$ cat src/rtl/fizzbuzz_gen.sv
// FizzBuzz sequence generator with a valid/ready output stream.
// Residue counters replace any divide or modulo logic.
module fizzbuzz_gen #(
  parameter int WIDTH = 8,
  parameter int LIMIT = 100
) (
  input  logic             clk,
  input  logic             rst,
  input  logic             start,
  output logic             out_valid,
  input  logic             out_ready,
  output logic [WIDTH-1:0] out_value,
  output logic             out_fizz,
  output logic             out_buzz,
  output logic             busy,
  output logic             done
);

  localparam logic [1:0] S_IDLE = 2'd0;
  localparam logic [1:0] S_RUN  = 2'd1;
  localparam logic [1:0] S_DONE = 2'd2;

  localparam logic [WIDTH-1:0] LAST = WIDTH'(LIMIT);

  logic [1:0]       state_q, state_d;
  logic [WIDTH-1:0] value_q, value_d;
  logic [1:0]       mod3_q, mod3_d;
  logic [2:0]       mod5_q, mod5_d;
  logic             fizz_q, fizz_d;
  logic             buzz_q, buzz_d;
  logic             valid_q, valid_d;
  logic             busy_q, busy_d;
  logic             done_q, done_d;

  logic             xfer;
  logic [1:0]       mod3_nx;
  logic [2:0]       mod5_nx;

  assign xfer    = valid_q & out_ready;
  assign mod3_nx = (mod3_q == 2'd2) ? 2'd0 : mod3_q + 2'd1;
  assign mod5_nx = (mod5_q == 3'd4) ? 3'd0 : mod5_q + 3'd1;

  always_comb begin
    state_d = state_q;
    value_d = value_q;
    mod3_d  = mod3_q;
    mod5_d  = mod5_q;
    fizz_d  = fizz_q;
    buzz_d  = buzz_q;
    valid_d = valid_q;
    busy_d  = busy_q;
    done_d  = 1'b0;
    unique case (state_q)
      S_IDLE: begin
        if (start) begin
          state_d = S_RUN;
          value_d = WIDTH'(1);
          mod3_d  = 2'd1;
          mod5_d  = 3'd1;
          fizz_d  = 1'b0;
          buzz_d  = 1'b0;
          valid_d = 1'b1;
          busy_d  = 1'b1;
        end
      end
      S_RUN: begin
        if (xfer) begin
          if (value_q == LAST) begin
            state_d = S_DONE;
            valid_d = 1'b0;
            busy_d  = 1'b0;
            done_d  = 1'b1;
          end else begin
            // flags follow the residues being loaded, keeping them registered
            value_d = value_q + WIDTH'(1);
            mod3_d  = mod3_nx;
            mod5_d  = mod5_nx;
            fizz_d  = (mod3_nx == 2'd0);
            buzz_d  = (mod5_nx == 3'd0);
          end
        end
      end
      S_DONE: begin
        state_d = S_IDLE;
      end
      default: begin
        state_d = S_IDLE;
        valid_d = 1'b0;
        busy_d  = 1'b0;
      end
    endcase
  end

  always_ff @(posedge clk) begin
    if (rst) begin
      state_q <= S_IDLE;
      value_q <= '0;
      mod3_q  <= '0;
      mod5_q  <= '0;
      fizz_q  <= 1'b0;
      buzz_q  <= 1'b0;
      valid_q <= 1'b0;
      busy_q  <= 1'b0;
      done_q  <= 1'b0;
    end else begin
      state_q <= state_d;
      value_q <= value_d;
      mod3_q  <= mod3_d;
      mod5_q  <= mod5_d;
      fizz_q  <= fizz_d;
      buzz_q  <= buzz_d;
      valid_q <= valid_d;
      busy_q  <= busy_d;
      done_q  <= done_d;
    end
  end

  assign out_valid = valid_q;
  assign out_value = value_q;
  assign out_fizz  = fizz_q;
  assign out_buzz  = buzz_q;
  assign busy      = busy_q;
  assign done      = done_q;

endmodule

$ cat config.mk
export PLATFORM = ihp-sg13g2
export DESIGN_NAME = fizzbuzz_gen
export DESIGN_NICKNAME = d
export VERILOG_FILES = /design/src/rtl/fizzbuzz_gen.sv
export SDC_FILE = /design/constraint.sdc
export NUM_CORES = 1
export LEC_CHECK = 0
export BUFFER_PORTS_ARGS = -buffer_cell sg13g2_buf_1
export CELL_PAD_IN_SITES_DETAIL_PLACEMENT = 0
export CELL_PAD_IN_SITES_GLOBAL_PLACEMENT = 1
export CORE_MARGIN = 20
export CORE_UTILIZATION = 46
export CTS_BUF_LIST = sg13g2_buf_2
export DETAILED_ROUTE_END_ITERATION = 8
export PLACE_DENSITY_LB_ADDON = 0.1
export SLEW_MARGIN = 20
export SYNTH_ARGS = -nofsm -noshare
export SYNTH_HDL_FRONTEND = slang
export SYNTH_SLANG_ARGS = --single-unit
$ cat constraint.sdc
create_clock -name clk -period 1.4 [get_ports clk]
set_input_delay 0.42 -clock clk [delete_from_list [all_inputs] [get_ports clk]]
set_output_delay 0.42 -clock clk [all_outputs]
set_load 0.005 [all_outputs]
$ cat ihp-sg13g2_excerpts/config.mk
# Some lines of ihp-sg13g2/config.mk
# The design's config.mk overrides what is set with ?=.
export DONT_USE_CELLS += \
sg13g2_lgcp_1 \
sg13g2_sighold \
sg13g2_slgcp_1 \
sg13g2_dfrbp_2
export MIN_ROUTING_LAYER    ?= Metal2
export MAX_ROUTING_LAYER    ?= Metal5
$ cat ihp-sg13g2_excerpts/tech.lef
# Some lines of ihp-sg13g2/lef/sg13g2_tech.lef
LAYER Metal2
  TYPE ROUTING ;
  DIRECTION VERTICAL ;
  PITCH 0.48 ;
  WIDTH 0.20 ;
END Metal2
LAYER Metal3
  TYPE ROUTING ;
  DIRECTION HORIZONTAL ;
  PITCH 0.42 ;
  WIDTH 0.20 ;
END Metal3
LAYER Metal4
  TYPE ROUTING ;
  DIRECTION VERTICAL ;
  PITCH 0.48 ;
  WIDTH 0.20 ;
END Metal4
LAYER Metal5
  TYPE ROUTING ;
  DIRECTION HORIZONTAL ;
  PITCH 0.42 ;
  WIDTH 0.20 ;
END Metal5
# Some lines of ihp-sg13g2/lef/sg13g2_stdcell.lef
SITE CoreSite
  CLASS CORE ;
  SIZE 0.48 BY 3.78 ;
END CoreSite
$ cat ihp-sg13g2_excerpts/setRC.tcl
# Some lines of ihp-sg13g2/setRC.tcl
# kohm/um and pF/um, for estimates until the routed wires are extracted.
set_layer_rc -layer Metal2 -resistance 2.53519E-03 -capacitance 1.69121E-04
set_layer_rc -layer Metal3 -resistance 1.54329E-03 -capacitance 1.82832E-04
set_layer_rc -layer Metal4 -resistance 6.31424E-04 -capacitance 1.66454E-04
set_layer_rc -layer Metal5 -resistance 6.84051E-04 -capacitance 8.57431E-05
set_wire_rc -signal -resistance 2.07259E-03 -capacitance 1.73072E-04
set_wire_rc -clock -resistance 2.48603E-03 -capacitance 1.44812E-04
$ cat ihp-sg13g2_excerpts/cells.lib
/* An excerpt, not the whole library; the values are those that the flow read. Cells: for some kinds
   of gate, the type with the most total area after synthesis of run 1. It also covers part of the
   worst setup path after layout of run 1. Some of that path's arcs have their delay table, in full.
   The other tables are samples, cut to their first index points. Everything else is left out. */
/* ihp-sg13g2/lib/sg13g2_stdcell_typ_1p20V_25C.lib */
library (sg13g2_stdcell_typ_1p20V_25C) {
  delay_model : table_lookup;
  capacitive_load_unit (1,pf);
  leakage_power_unit : "1pW";
  time_unit : "1ns";
  voltage_unit : "1V";
  nom_temperature : 25;
  nom_voltage : 1.2;
  operating_conditions (sg13g2_stdcell_typ_1p20V_25C) {
    process : 1;
    temperature : 25;
    voltage : 1.2;
  }
  lu_table_template (TIMING_DELAY_7x7ds1) {
    variable_1 : input_net_transition;
    variable_2 : total_output_net_capacitance;
  }
  power_lut_template (passive_POWER_7x1ds1) {
    variable_1 : input_transition_time;
  }
  cell (sg13g2_a21oi_1) {
    area : 9.072;
    cell_leakage_power : 114.477;
    pin (Y) {
      direction : "output";
      function : "!((A1*A2)+B1)";
    }
    pin (A1) {
      direction : "input";
      capacitance : 0.00301392;
      rise_capacitance : 0.00298592;
      fall_capacitance : 0.00304192;
    }
    pin (A2) {
      direction : "input";
      capacitance : 0.00304949;
      rise_capacitance : 0.00309582;
      fall_capacitance : 0.00300316;
    }
    pin (B1) {
      direction : "input";
      capacitance : 0.00287829;
      rise_capacitance : 0.0029488;
      fall_capacitance : 0.00280779;
    }
  }
  cell (sg13g2_buf_1) {
    area : 7.2576;
    pin (X) {
      direction : "output";
      function : "A";
      timing () {
        related_pin : "A";
        timing_sense : positive_unate;
        timing_type : combinational;
        cell_rise (TIMING_DELAY_7x7ds1) {
          index_1 ("0.0186, 0.0966, 0.174, 0.3294, 0.6408, 1.263, 2.5074");
          index_2 ("0.001, 0.0234, 0.039, 0.0648, 0.108, 0.18, 0.3");
          values ( \
            "0.0497009, 0.115315, 0.158891, 0.230819, 0.350969, 0.551218, 0.884669", \
            "0.0829743, 0.149228, 0.192875, 0.26469, 0.385024, 0.585176, 0.91895", \
            "0.103788, 0.170779, 0.214343, 0.286279, 0.406452, 0.606907, 0.940268", \
            "0.132908, 0.202704, 0.246186, 0.317797, 0.437829, 0.63809, 0.971759", \
            "0.172056, 0.249008, 0.292117, 0.363637, 0.483223, 0.683356, 1.01661", \
            "0.224761, 0.315172, 0.358203, 0.429152, 0.5489, 0.747993, 1.08054", \
            "0.295565, 0.406667, 0.45348, 0.525325, 0.64542, 0.845755, 1.1786" \
          );
        }
      }
    }
    pin (A) {
      direction : "input";
      capacitance : 0.00226339;
      rise_capacitance : 0.00229273;
      fall_capacitance : 0.00223405;
    }
  }
  cell (sg13g2_dfrbpq_1) {
    area : 48.9888;
    cell_leakage_power : 510.516;
    pin (Q) {
      direction : "output";
      function : "IQ";
      timing () {
        related_pin : "CLK";
        timing_sense : non_unate;
        timing_type : rising_edge;
        cell_fall (TIMING_DELAY_7x7ds1) {
          index_1 ("0.0186, 0.0966, 0.174, 0.3294, 0.6408, 1.263, 2.5074");
          index_2 ("0.001, 0.0234, 0.039, 0.0648, 0.108, 0.18, 0.3");
          values ( \
            "0.154285, 0.209118, 0.243731, 0.300859, 0.396453, 0.555453, 0.820278", \
            "0.191894, 0.246853, 0.281603, 0.338701, 0.434144, 0.593605, 0.857955", \
            "0.217177, 0.272107, 0.306819, 0.363899, 0.459339, 0.618299, 0.883161", \
            "0.253708, 0.308658, 0.343414, 0.400468, 0.495945, 0.654813, 0.919667", \
            "0.304544, 0.359502, 0.394272, 0.451322, 0.546755, 0.705678, 0.97054", \
            "0.373717, 0.428682, 0.463415, 0.520528, 0.615938, 0.774976, 1.03977", \
            "0.460282, 0.51517, 0.549932, 0.607023, 0.702482, 0.861511, 1.12629" \
          );
        }
      }
    }
    pin (CLK) {
      direction : "input";
      capacitance : 0.00276968;
      rise_capacitance : 0.00296935;
      fall_capacitance : 0.00253673;
      internal_power () {
        rise_power (passive_POWER_7x1ds1) {
          index_1 ("0.0186, 0.0966");
          values ( \
            "0.0110468, 0.0106605" \
          );
        }
      }
    }
    pin (D) {
      direction : "input";
      capacitance : 0.00141962;
      rise_capacitance : 0.00140953;
      fall_capacitance : 0.00142972;
    }
    pin (RESET_B) {
      direction : "input";
      capacitance : 0.00508666;
      rise_capacitance : 0.00509659;
      fall_capacitance : 0.00507838;
    }
    ff (IQ,IQN) {
      clear : "RESET_B'";
      clocked_on : "CLK";
      next_state : "D";
    }
  }
  cell (sg13g2_nand2_1) {
    area : 7.2576;
    cell_leakage_power : 81.2456;
    pin (Y) {
      direction : "output";
      function : "!(A*B)";
    }
    pin (A) {
      direction : "input";
      capacitance : 0.00288593;
      rise_capacitance : 0.00292764;
      fall_capacitance : 0.00284422;
    }
    pin (B) {
      direction : "input";
      capacitance : 0.00297812;
      rise_capacitance : 0.00309603;
      fall_capacitance : 0.0028602;
    }
  }
  cell (sg13g2_o21ai_1) {
    area : 9.072;
    cell_leakage_power : 126.64;
    pin (Y) {
      direction : "output";
      function : "!((A1+A2)*B1)";
    }
    pin (A1) {
      direction : "input";
      capacitance : 0.00337155;
      rise_capacitance : 0.00346418;
      fall_capacitance : 0.00327892;
    }
    pin (A2) {
      direction : "input";
      capacitance : 0.0033406;
      rise_capacitance : 0.00352754;
      fall_capacitance : 0.00315366;
    }
    pin (B1) {
      direction : "input";
      capacitance : 0.00320963;
      rise_capacitance : 0.00329962;
      fall_capacitance : 0.00311964;
    }
  }
}
Use of the excerpt's cells after synthesis of run 1 --
Instances and area:
- dfrbpq_1 | count 19, area 930.8 um2
- a21oi_1 | count 16, area 145.2 um2
- o21ai_1 | count 12, area 108.9 um2
- nand2_1 | count 13, area 94.3 um2
- buf_1 | count 3, area 21.8 um2
- other types (23) | count 55, area 575.1 um2
- all cells | count 118, area 1876.1 um2

Slew, load and delay along the final worst setup path of run 1 --
Extracted parasitics: loads include the wires, and delays are computed at the effective capacitance, not at the whole load.
Start of the path: path type reg2reg, launch clock arrival 0.1887 ns
Arc by arc:
- dfrbpq_1 | pins CLK to Q, transitions rise to fall, wire delay to the input 0.0000 ns, input transition 0.0541 ns, output load 0.0062 pF, cell delay 0.1840 ns
- or2_1 | pins A to X, transitions fall to fall, wire delay to the input 0.0000 ns, input transition 0.0282 ns, output load 0.0087 pF, cell delay 0.1185 ns
- or4_1 | pins B to X, transitions fall to fall, wire delay to the input 0.0001 ns, input transition 0.0430 ns, output load 0.0106 pF, cell delay 0.2267 ns
- o21ai_1 | pins A1 to Y, transitions fall to rise, wire delay to the input 0.0001 ns, input transition 0.0647 ns, output load 0.0126 pF, cell delay 0.1658 ns
- buf_2 | pins A to X, transitions rise to rise, wire delay to the input 0.0001 ns, input transition 0.1581 ns, output load 0.0280 pF, cell delay 0.1552 ns
- buf_1 | pins A to X, transitions rise to rise, wire delay to the input 0.0002 ns, input transition 0.0695 ns, output load 0.0232 pF, cell delay 0.1367 ns
- nand2_1 | pins B to Y, transitions rise to fall, wire delay to the input 0.0001 ns, input transition 0.1011 ns, output load 0.0044 pF, cell delay 0.0766 ns
- a21oi_1 | pins A1 to Y, transitions fall to rise, wire delay to the input 0.0000 ns, input transition 0.0492 ns, output load 0.0032 pF, cell delay 0.0701 ns
End of the path: arrival time 1.3229 ns, data required time 1.4720 ns, slack 0.1491 ns

==> metrics.md, run 1 <==
| Metric | Value |
|---|---|
| Clock network power share | `18.2%` |
| Via density | `roughly 5.4` |
| RSZ-0062 raised after global routing | `false` |
| Final GP Congestion | `0.4727` |
| Gate Count Post-Synth | `118` |
| Leak | `100.9 nW` |
| Final wirelength | `3326 um` |
| Detailed Routing Iterations Pass 1 | `4` |
| DRC Markers | `0` |
| WP depth | `7` |
| Die Ht | `roughly 100 um` |
| Final setup violation count | `0` |
| Worst Hold Class | `reg -> reg` |
| Crit path kind | `reg -> reg` |
| Die Area | `10790 um2` |
| Final ANT Viol Nets | `0` |
| Final hold viol count | `0` |
| Largest net degree at the start of global routing | `9` |
| Placed Instances | `roughly 170` |
| Avg Synthesized Cell Area | `15.90 um2` |
| CP top delay family | `simple AND/OR/NAND/NOR gates` |
| Clock Sinks | `19` |
| CTS Buffer Depth | `2` |
| CTS root buffer | `buf_2` |
| Status | `finished clean` |
| CP endpoint kind | `register` |
| Post-CTS Hold Buffers | `0` |
| WHS Path Cells | `2` |
| Drt wl/cell | `18.90 um` |
| Fraction of layout cells with a size suffix above 1 | `7.955%` |
| Post-cts resize count | `0` |
| Area fraction of the dominant cell type after synthesis | `49.61%` |
| CTS H-tree lvls | `2` |
| Sequential power share | `72.2%` |
| Worst r2r path cells | `7` |
| TritonCTS Buffers | `5` |
| WP buf/inv | `2` |
| I/O Pins | `17` |
| Cell with the most instances after synthesis | `dfrbpq_1` |
| Core area | `3832 um2` |
| Filler instances | `220` |
| CP required | `1.47 ns` |
| Fmax | `0.7994 GHz` |
| Slew HR | `92.58%` |
| Area occupied by registers | `about 930 um2` |
| Net switching power | `0.1944 mW` |
| Max FO, Critical Path | `7` |
| Syn-to-layout area delta | `21.86%` |
| Row count | `16` |
| Overall Power | `1.055 mW` |
| Clock latency at the later pin of the worst-skew pair | `0.19 ns` |
| Port Buffers | `16` |
| Worst vdd ir | `between 0.004 and 0.005 V` |
| CP max stage delay | `0.23 ns` |
| Slowest CP cell | `or4_1` |
| Most used DFF post-synth | `dfrbpq_1` |
| Initial antenna violation count | `0` |
| Multi-input logic area | `between 800 and 900 um2` |
| Synth Register Bits | `19` |
| DIE WIDTH | `103.9 um` |
| Clock-pin slew on the worst setup and hold paths | `0.06 ns` |
| Max_cap viols | `0` |
| Nets@finish | `181` |
| Gr usage total | `4.566%` |
| Initial DRC count | `23` |
| Non-filler instance count after layout | `176` |
| Power Dens Cells | `around 460 nW/um2` |
| Internal Power | `0.8601 mW` |
| Yosys warns | `1` |
| Post-CTS setup buffer count | `0` |
| Combinational share of power | `9.6%` |
| DR vias | `942` |
| Critical Path Start Type | `register` |
| DP HPWL | `between 2000 and 3000 um` |
| Worst Path Arrival | `1.32 ns` |
| Final Hold Slack | `0.3016 ns` |
| Final worst-path cycle share | `89.35%` |
| Ant. Diodes | `0` |
| Crit path cell chain | `or2_1 -> or4_1 -> o21ai_1 -> buf_2 -> buf_1 -> nand2_1 -> a21oi_1` |
| Initial Utilization | `48.96%` |
| Final Skew | `0.003966 ns` |
| Area contributors post-synth | `dfrbpq_1 50%, a21oi_1 7.7%, o21ai_1 5.8%` |
| TritonCTS clock tree | `built` |
| N_taps | `0` |
| Post-synthesis cell area | `1876 um2` |
| Sw Ratio | `18.44%` |
| Synth top cells by count | `19 x dfrbpq_1, 16 x a21oi_1, 13 x nand2_1` |
| Post-synthesis cell type count | `28` |
| Max-fanout violation count | `0` |
| Worst-Margin Slew | `0.1861 ns` |
| Overflow after GRT | `0` |
| First-pass GRT wire length | `~5400 um` |
| Synth area leader | `dfrbpq_1` |
| Min cycle time layout | `1.251 ns` |
| Vias in the first global route | `between 900 and 1k` |
| Sequential share of the synthesized area | `49.61%` |
| Pins Over Slew Limit | `0` |
cell type report:
cell class,instances,share of cell area (%)
timing repair buffer,39,12.62
clock buffer,5,1.984
tie,19,6.032
sequential,19,40.71
multi-input combinational,87,36.98
clock inverter,1,0.2381
inverter,6,1.429
sequential cells by signal, indices dropped and copies added (netlist names):
register	flops
busy	1
done	1
mod3_q	2
mod5_q	3
out_buzz	1
out_fizz	1
out_value	8
state_q	2
kinds of logic after synthesis:
logic type,count (synthesis),synth area share [%]
AOI/OAI and AO/OA,32,16.25
DFF,19,49.61
buffers and inverters,11,4.932
and+or+nand+nor,52,26.11
other,1,0.3869
muxes,2,1.934
xor gates and xnor gates,1,0.7737
per-layer routing:
metal / global-route usage (%) / vias to the layer above / routed length, um
Metal5: 0 / - / 2
Metal4: 0 / 2 / 46
Metal2: 12.61 / 402 / 1915
Metal3: 6.492 / 10 / 1362
Metal1: - / 528 / -
cell usage in the layout, fill, tap and decap left out, types with 2 or more instances in the layout:
| master | instances |
|---|---|
| nand2b_1 | 3 |
| o21ai_1 | 12 |
| nand4_1 | 3 |
| or3_2 | 3 |
| nand2_1 | 13 |
| nor2_1 | 8 |
| nor4_1 | 3 |
| dfrbpq_1 | 19 |
| a21oi_1 | 16 |
| buf_2 | 8 |
| inv_1 | 7 |
| or4_2 | 2 |
| tiehi | 19 |
| and2_1 | 2 |
| nor3_1 | 2 |
| mux2_1 | 2 |
| nand3_1 | 8 |
| buf_1 | 36 |
| a21o_1 | 2 |
worst paths after layout:
kind | startpoint | to | slack (ns)
setup / recovery | out_value[3] | mod5_q[1] | 0.15
setup reg to reg | out_value[3] | mod5_q[1] | 0.15
hold / removal | out_fizz | out_fizz | 0.30
hold reg to reg | out_fizz | out_fizz | 0.30
through the flow:
stage | setup slack (ns) | instance area, um2 | util, % | setup TNS, ns
2_1_floorplan | 0.1709 | 2007 | - | 0
3_3_place_gp | 0.03260 | 2221 | 57.95 | 0
3_5_place_dp | -0.0007500 | 2221 | 57.95 | -0.0007500
4_1_cts | 0.08788 | 2272 | 59.28 | 0
5_1_grt | 0.009075 | 2286 | 59.66 | 0
6_report | 0.1491 | 2286 | 59.66 | 0
power by group through the flow:
| stage | logic, mW | registers, mW | clock network, mW |
|---|---|---|---|
| final | 0.101 | 0.761 | 0.192 |
| after global routing | 0.115 | 0.760 | 0.221 |
| after CTS | 0.0984 | 0.761 | 0.200 |
| after detailed placement | 0.0980 | 0.774 | 0 |
| after global placement | 0.0970 | 0.773 | 0 |
| after floorplan | 0.0668 | 0.774 | 0 |
worst register-to-register path, stage delays in order, from the launching register on:
cell,delay [ns]
dfrbpq_1,0.18
or2_1,0.12
or4_1,0.23
o21ai_1,0.17
buf_2,0.16
buf_1,0.14
nand2_1,0.08
a21oi_1,0.07
(Power assumes the default switching activity.)
==> run 2, diff against run 1 <==
==> constraint.sdc (replaced) <==
create_clock -name clk -period 1.2 [get_ports clk]
set_input_delay 0.36 -clock clk [delete_from_list [all_inputs] [get_ports clk]]
set_output_delay 0.36 -clock clk [all_outputs]
set_load 0.005 [all_outputs]
==> run 2 against run 1 <==
Compared with the run above: critical path type is now in -> reg; cell area up 9.8%; the flow now finishes with violations (setup timing); clock skew up 0.0075 ns; critical endpoint is now out_buzz; worst setup slack got worse by 0.16 ns; utilization is 5.9 points higher.
==> metrics.md, run 2 (synthesis gave the netlist of run 1 again) <==
| Metric | Value |
|---|---|
| CP endpoint kind | `register` |
| Max FO, Critical Path | `3` |
| N_taps | `0` |
| Failing checks | `setup timing` |
| Clock Sinks | `19` |
| Status | `complete, but fails checks` |
| Post-layout worst setup margin | `-0.01259 ns` |
| Final hold viol count | `0` |
| Max_cap viols | `0` |
| Leak | `91.98 nW` |
| Placed Instances | `about 180` |
| Syn-to-layout area delta | `33.85%` |
| GRT Max-Usage Layer | `Metal2` |
| Vias in the first global route | `1014` |
| CTS H-tree lvls | `2` |
| First-pass GRT wire length | `~6000 um` |
| Drt wl/cell | `19.61 um` |
| Fmax | `0.8247 GHz` |
| RSZ-0062 raised after global routing | `true` |
| Initial Utilization | `48.96%` |
| Worst Path Arrival | `1.28 ns` |
| DP HPWL | `2839 um` |
| Final setup violation count | `4` |
| Nets@finish | `197` |
| Critical Path Start Type | `input pin` |
| TritonCTS clock tree | `built` |
| Initial antenna violation count | `0` |
| Final wirelength | `around 3800 um` |
| Die Ht | `about 100 um` |
| Gr usage total | `5.207%` |
| CP required | `1.27 ns` |
| Slew HR | `between 90% and 100%` |
| Clock latency at the later pin of the worst-skew pair | `0.20 ns` |
| DRC Markers | `0` |
| Metal3 Use GR | `7.030%` |
| Final Hold Slack | `0.2974 ns` |
| Worst Hold Class | `reg -> reg` |
| Die Area | `between 10000 and 15000 um2` |
| Commonest non-fill, non-tap cells in the layout | `48 x buf_1, 19 x tiehi, 18 x dfrbpq_1` |
| GRT Metal2 Usage | `between 10% and 20%` |
| CTS root buffer | `buf_2` |
| Via density | `roughly 5.5` |
| DR vias | `1065` |
| Ant. Diodes | `0` |
| Worst-Margin Slew | `0.2121 ns` |
| Detailed Routing Iterations Pass 1 | `4` |
| Pins Over Slew Limit | `0` |
| Power Dens Cells | `a little over 500 nW/um2` |
| Final Skew | `0.01149 ns` |
| Worst vdd ir | `approximately 0.0040 V` |
| Initial DRC count | `96` |
| Overflow after GRT | `0` |
| Row count | `16` |
| Max FFs per register | `8` |
| Clock-pin slew on the worst setup and hold paths | `0.05 ns` |
| TritonCTS Buffers | `5` |
| Final worst-path cycle share | `101.0%` |
| Metal4 global-route usage | `0%` |
| Final GP Congestion | `0.4698` |
| Core area | `approximately 3800 um2` |
| Max-fanout violation count | `0` |
| Crit path kind | `in -> reg` |
| Fraction of layout cells with a size suffix above 1 | `a little over an eighth` |
| Internal reg-to-reg setup slack | `0 ns` |
| Post-Place Setup Slack | `-0.1454 ns` |
| Port Buffers | `16` |
| Commonest non-fill, non-tap cell in the layout | `buf_1` |
| CTS Buffer Depth | `2` |
| Largest net degree at the start of global routing | `9` |
| I/O Pins | `17` |
| DIE WIDTH | `approximately 100 um` |
| Overall Power | `1.277 mW` |
| Final ANT Viol Nets | `0` |
| Non-filler instance count after layout | `192` |
| Min cycle time layout | `1.213 ns` |
==> run 2: cell types whose count changed in the layout (fill, tap and decap cells not counted), sizes merged <==
cell / previous run / this run
buf: 44 / 60
==> run 2: layout make-up <==
class	count	area, um2
repair buffers	55	475.4
multi-input cells	87	881.8
inverters	6	32.66
clock inverters	1	5.443
tie cells	19	137.9
fillers	208	1321
flip-flops and latches	19	932.6
clock buffers	5	45.36
==> run 2: final timing paths <==
kind / from / endpoint / depth (start not counted)
setup / recovery: out_ready / out_buzz / 8
hold / removal: out_fizz / out_fizz / 2
setup reg to reg: out_value[7] / out_value[3] / 7
hold reg to reg: out_fizz / out_fizz / 2
==> run 2: worst max-delay path, stage by stage <==
cell and delay, ns:
buf_1 0.06, nand3_1 0.17, a21oi_2 0.10, o21ai_1 0.08
buf_2 0.11, buf_1 0.08, or4_2 0.24, a21oi_1 0.08
==> run 2: metrics by stage <==
step	area [um2]	TNS, ns	utilization, %
after floorplan	2007	0	-
after global placement	2290	-0.9854	59.75
after detailed placement	2290	-1.459	59.75
after CTS	2384	0	62.22
after global routing	2511	-1.068	65.53
final	2511	-0.01971	65.53
==> run 2: repair_timing <==
item                                    4_1_cts  5_1_grt
hold buffers                                  0        0
resized for setup                             3       15
setup buffers                                 4        5
endpoints found under the setup margin       11       15
pin swaps                                     1       10
==> run 2: report_power, final <==
group          switching, mW  total (mW)  internal [mW]
Combinational         0.0905       0.170         0.0791
Clock                  0.134       0.220         0.0853
Sequential            0.0108       0.887          0.877
Total                  0.236        1.28           1.04
==> run 2: routing by layer <==
layer	wire length, um	vias up
Metal1	-	561
Metal2	2079	464
Metal3	1479	40
Metal4	208	0
Metal5	0	-
==> run 3, diff against run 2 <==
--- a/config.mk
+++ b/config.mk
@@ -13,6 +13,7 @@
 export CTS_BUF_LIST = sg13g2_buf_2
 export DETAILED_ROUTE_END_ITERATION = 8
 export PLACE_DENSITY_LB_ADDON = 0.1
+export SKIP_LAST_GASP = 1
 export SLEW_MARGIN = 20
 export SYNTH_ARGS = -nofsm -noshare
 export SYNTH_HDL_FRONTEND = slang
==> run 3 against run 2 <==
Compared with the run above: total power about the same; wire length up 0.11%; clock skew down 0.0015 ns; critical path depth unchanged; cell area down 0.14%; sequential power about the same; clock power about the same; fmax about the same; the flow still finishes with violations (setup timing); critical endpoint unchanged; final cell count unchanged; die area unchanged; flip-flop and latch count unchanged.
==> metrics.md, run 3 (synthesis gave the netlist of run 1 again) <==
| Metric | Value |
|---|---|
| Post-layout worst setup margin | `-0.01303 ns` |
| Final Hold Slack | `0.2975 ns` |
| DR vias | `1065` |
| Non-filler instance count after layout | `192` |
| Hold endpoint | `out_fizz` |
| Die Area | `10790 um2` |
| Multi-input logic area | `878.2 um2` |
| DRC Markers | `0` |
| Die Ht | `between 100 and 150 um` |
| Syn-to-layout area delta | `33.66%` |
| Worst vdd ir | `0.004001 V` |
| DP HPWL | `2839 um` |
| DIE WIDTH | `103.9 um` |
| Max FFs per register | `8` |
| Slew HR | `91.33%` |
| Critical R2R Launch | `out_value[7]` |
| Crit path kind | `in -> reg` |
| Placed Instances | `roughly 180` |
| Final wirelength | `3770 um` |
| Max-fanout violation count | `0` |
| Internal reg-to-reg setup slack | `-0.01 ns` |
| Clock-pin slew on the worst setup and hold paths | `0.05 ns` |
| CTS Buffer Depth | `2` |
| Via density | `5.547` |
| Max FO, Critical Path | `3` |
| Ant. Diodes | `0` |
| I/O Pins | `17` |
| Worst r2r path cells | `7` |
| Sw Ratio | `between 10% and 20%` |
| Status | `complete, but fails checks` |
| Filler instances | `208` |
| Fmax | `0.8244 GHz` |
| Area occupied by registers | `932.6 um2` |
| CP endpoint kind | `register` |
| Vias in the first global route | `1008` |
| Clock latency at the later pin of the worst-skew pair | `roughly 0.2 ns` |
| Final hold viol count | `0` |
| Final Skew | `~0.01 ns` |
| Gr usage total | `approximately 5.2%` |
| Net switching power | `0.2363 mW` |
| First-pass GRT wire length | `6062 um` |
| Post-CTS Hold Buffers | `0` |
| Final ANT Viol Nets | `0` |
| RSZ-0062 raised after global routing | `true` |
| Detailed Routing Iterations Pass 1 | `4` |
| Final GP Congestion | `0.4698` |
| Design area | `around 2500 um2` |
| Commonest non-fill, non-tap cells in the layout | `48 x buf_1, 19 x tiehi, 18 x dfrbpq_1` |
| Combinational share of power | `13.3%` |
| Worst-Margin Slew | `between 0.2 and 0.25 ns` |
| Port Buffers | `16` |
| Overflow after GRT | `0` |
| Worst R2R End | `out_value[3]` |
| CTS root buffer | `buf_2` |
| Initial DRC count | `83` |
| Critical Path Start Type | `input pin` |
| Pins Over Slew Limit | `0` |
| Max_cap viols | `0` |
| Nets@finish | `197` |
| Row count | `16` |
| Power Dens Cells | `around 510 nW/um2` |
| Post-Place Setup Slack | `-0.1454 ns` |
| Fraction of layout cells with a size suffix above 1 | `13.02%` |
| Core area | `3832 um2` |
| Failing checks | `setup timing` |
| Commonest non-fill, non-tap cell in the layout | `buf_1` |
| Initial antenna violation count | `0` |
| WHS Path Cells | `2` |
| TritonCTS clock tree | `built` |
| CTS H-tree lvls | `2` |
| CP required | `around 1.3 ns` |
| Placed inst area | `2290 um2` |
| Drt wl/cell | `slightly below 20 um` |
| Sequential power share | `a little over two thirds` |
| Clock Sinks | `19` |
| Min-Delay Startpoint | `out_fizz` |
| N_taps | `0` |
| Final worst-path cycle share | `101.1%` |
| Final setup violation count | `5` |
| Leak | `92.32 nW` |
| Initial Utilization | `48.96%` |
| Clock network power share | `17.2%` |
| TritonCTS Buffers | `5` |
| Internal Power | `about 1.0 mW` |
| Worst Hold Class | `reg -> reg` |
| Largest net degree at the start of global routing | `9` |
| Min cycle time layout | `1.213 ns` |
| Worst Path Arrival | `between 1 and 1.5 ns` |
run 3: cell count changes in the layout (fill, tap and decap cells not counted):
cell     delta
nand2_1     +1
nand2_2     -1
run 3: worst max-delay path by stage:
stage | start | endpoint | slack (ns) | cells past startpoint
floorplan | out_ready | out_buzz | 0.03 | 6
detailed placement | out_ready | out_value[3] | -0.15 | 7
finish | out_ready | out_buzz | -0.01 | 8
global placement | out_ready | out_value[2] | -0.12 | 7
global route | out_value[7] | out_value[0] | -0.09 | 7
CTS | out_value[3] | mod3_q[0] | -0.002 | 7
run 3: repair_timing:
item / 4_1_cts / 5_1_grt
pin swaps: 1 / 9
resized for setup: 2 / 15
setup buffers: 4 / 5
setup endpoints to repair: 11 / 15
run 3: metrics by stage:
stage | util (%) | setup TNS [ns] | power [mW]
global route | 65.44 | -1.064 | 1.333
detailed placement | 59.75 | -1.459 | 1.025
floorplan | - | 0 | 0.9807
finish | 65.44 | -0.03134 | 1.277
CTS | 62.03 | -0.001851 | 1.246
global placement | 59.75 | -0.9854 | 1.022
run 3: area by class of cell:
class,count,share of cell area (%)
Sequential cell,19,37.19
Multi-Input combinational cell,87,35.02
Timing Repair Buffer,55,18.96
Tie cell,19,5.499
Clock buffer,5,1.809
Inverter,6,1.302
Clock inverter,1,0.2171
run 3: power groups by stage:
stage                     clock, mW  combinational (mW)  sequential, mW
after CTS                     0.229               0.132           0.885
after floorplan                   0              0.0780           0.903
final                         0.220               0.170           0.887
after detailed placement          0               0.125           0.900
after global placement            0               0.122           0.899
after global routing          0.258               0.189           0.887
run 3: critical path, stage by stage:
cell and delay [ns]:
buf_1 0.06, nand3_1 0.17, a21oi_2 0.10, o21ai_1 0.09, buf_2 0.11, buf_1 0.08
or4_2 0.24, a21oi_1 0.08
run 3: per-layer routing:
layer | wire length [um] | vias to the layer above | global-route usage, % | share of wire [%]
Metal5 | 7 | - | 0 | 0.19
Metal4 | 175 | 2 | 0 | 4.6
Metal3 | 1468 | 31 | 6.963 | 39
Metal2 | 2119 | 470 | 14.85 | 56
Metal1 | - | 562 | - | -
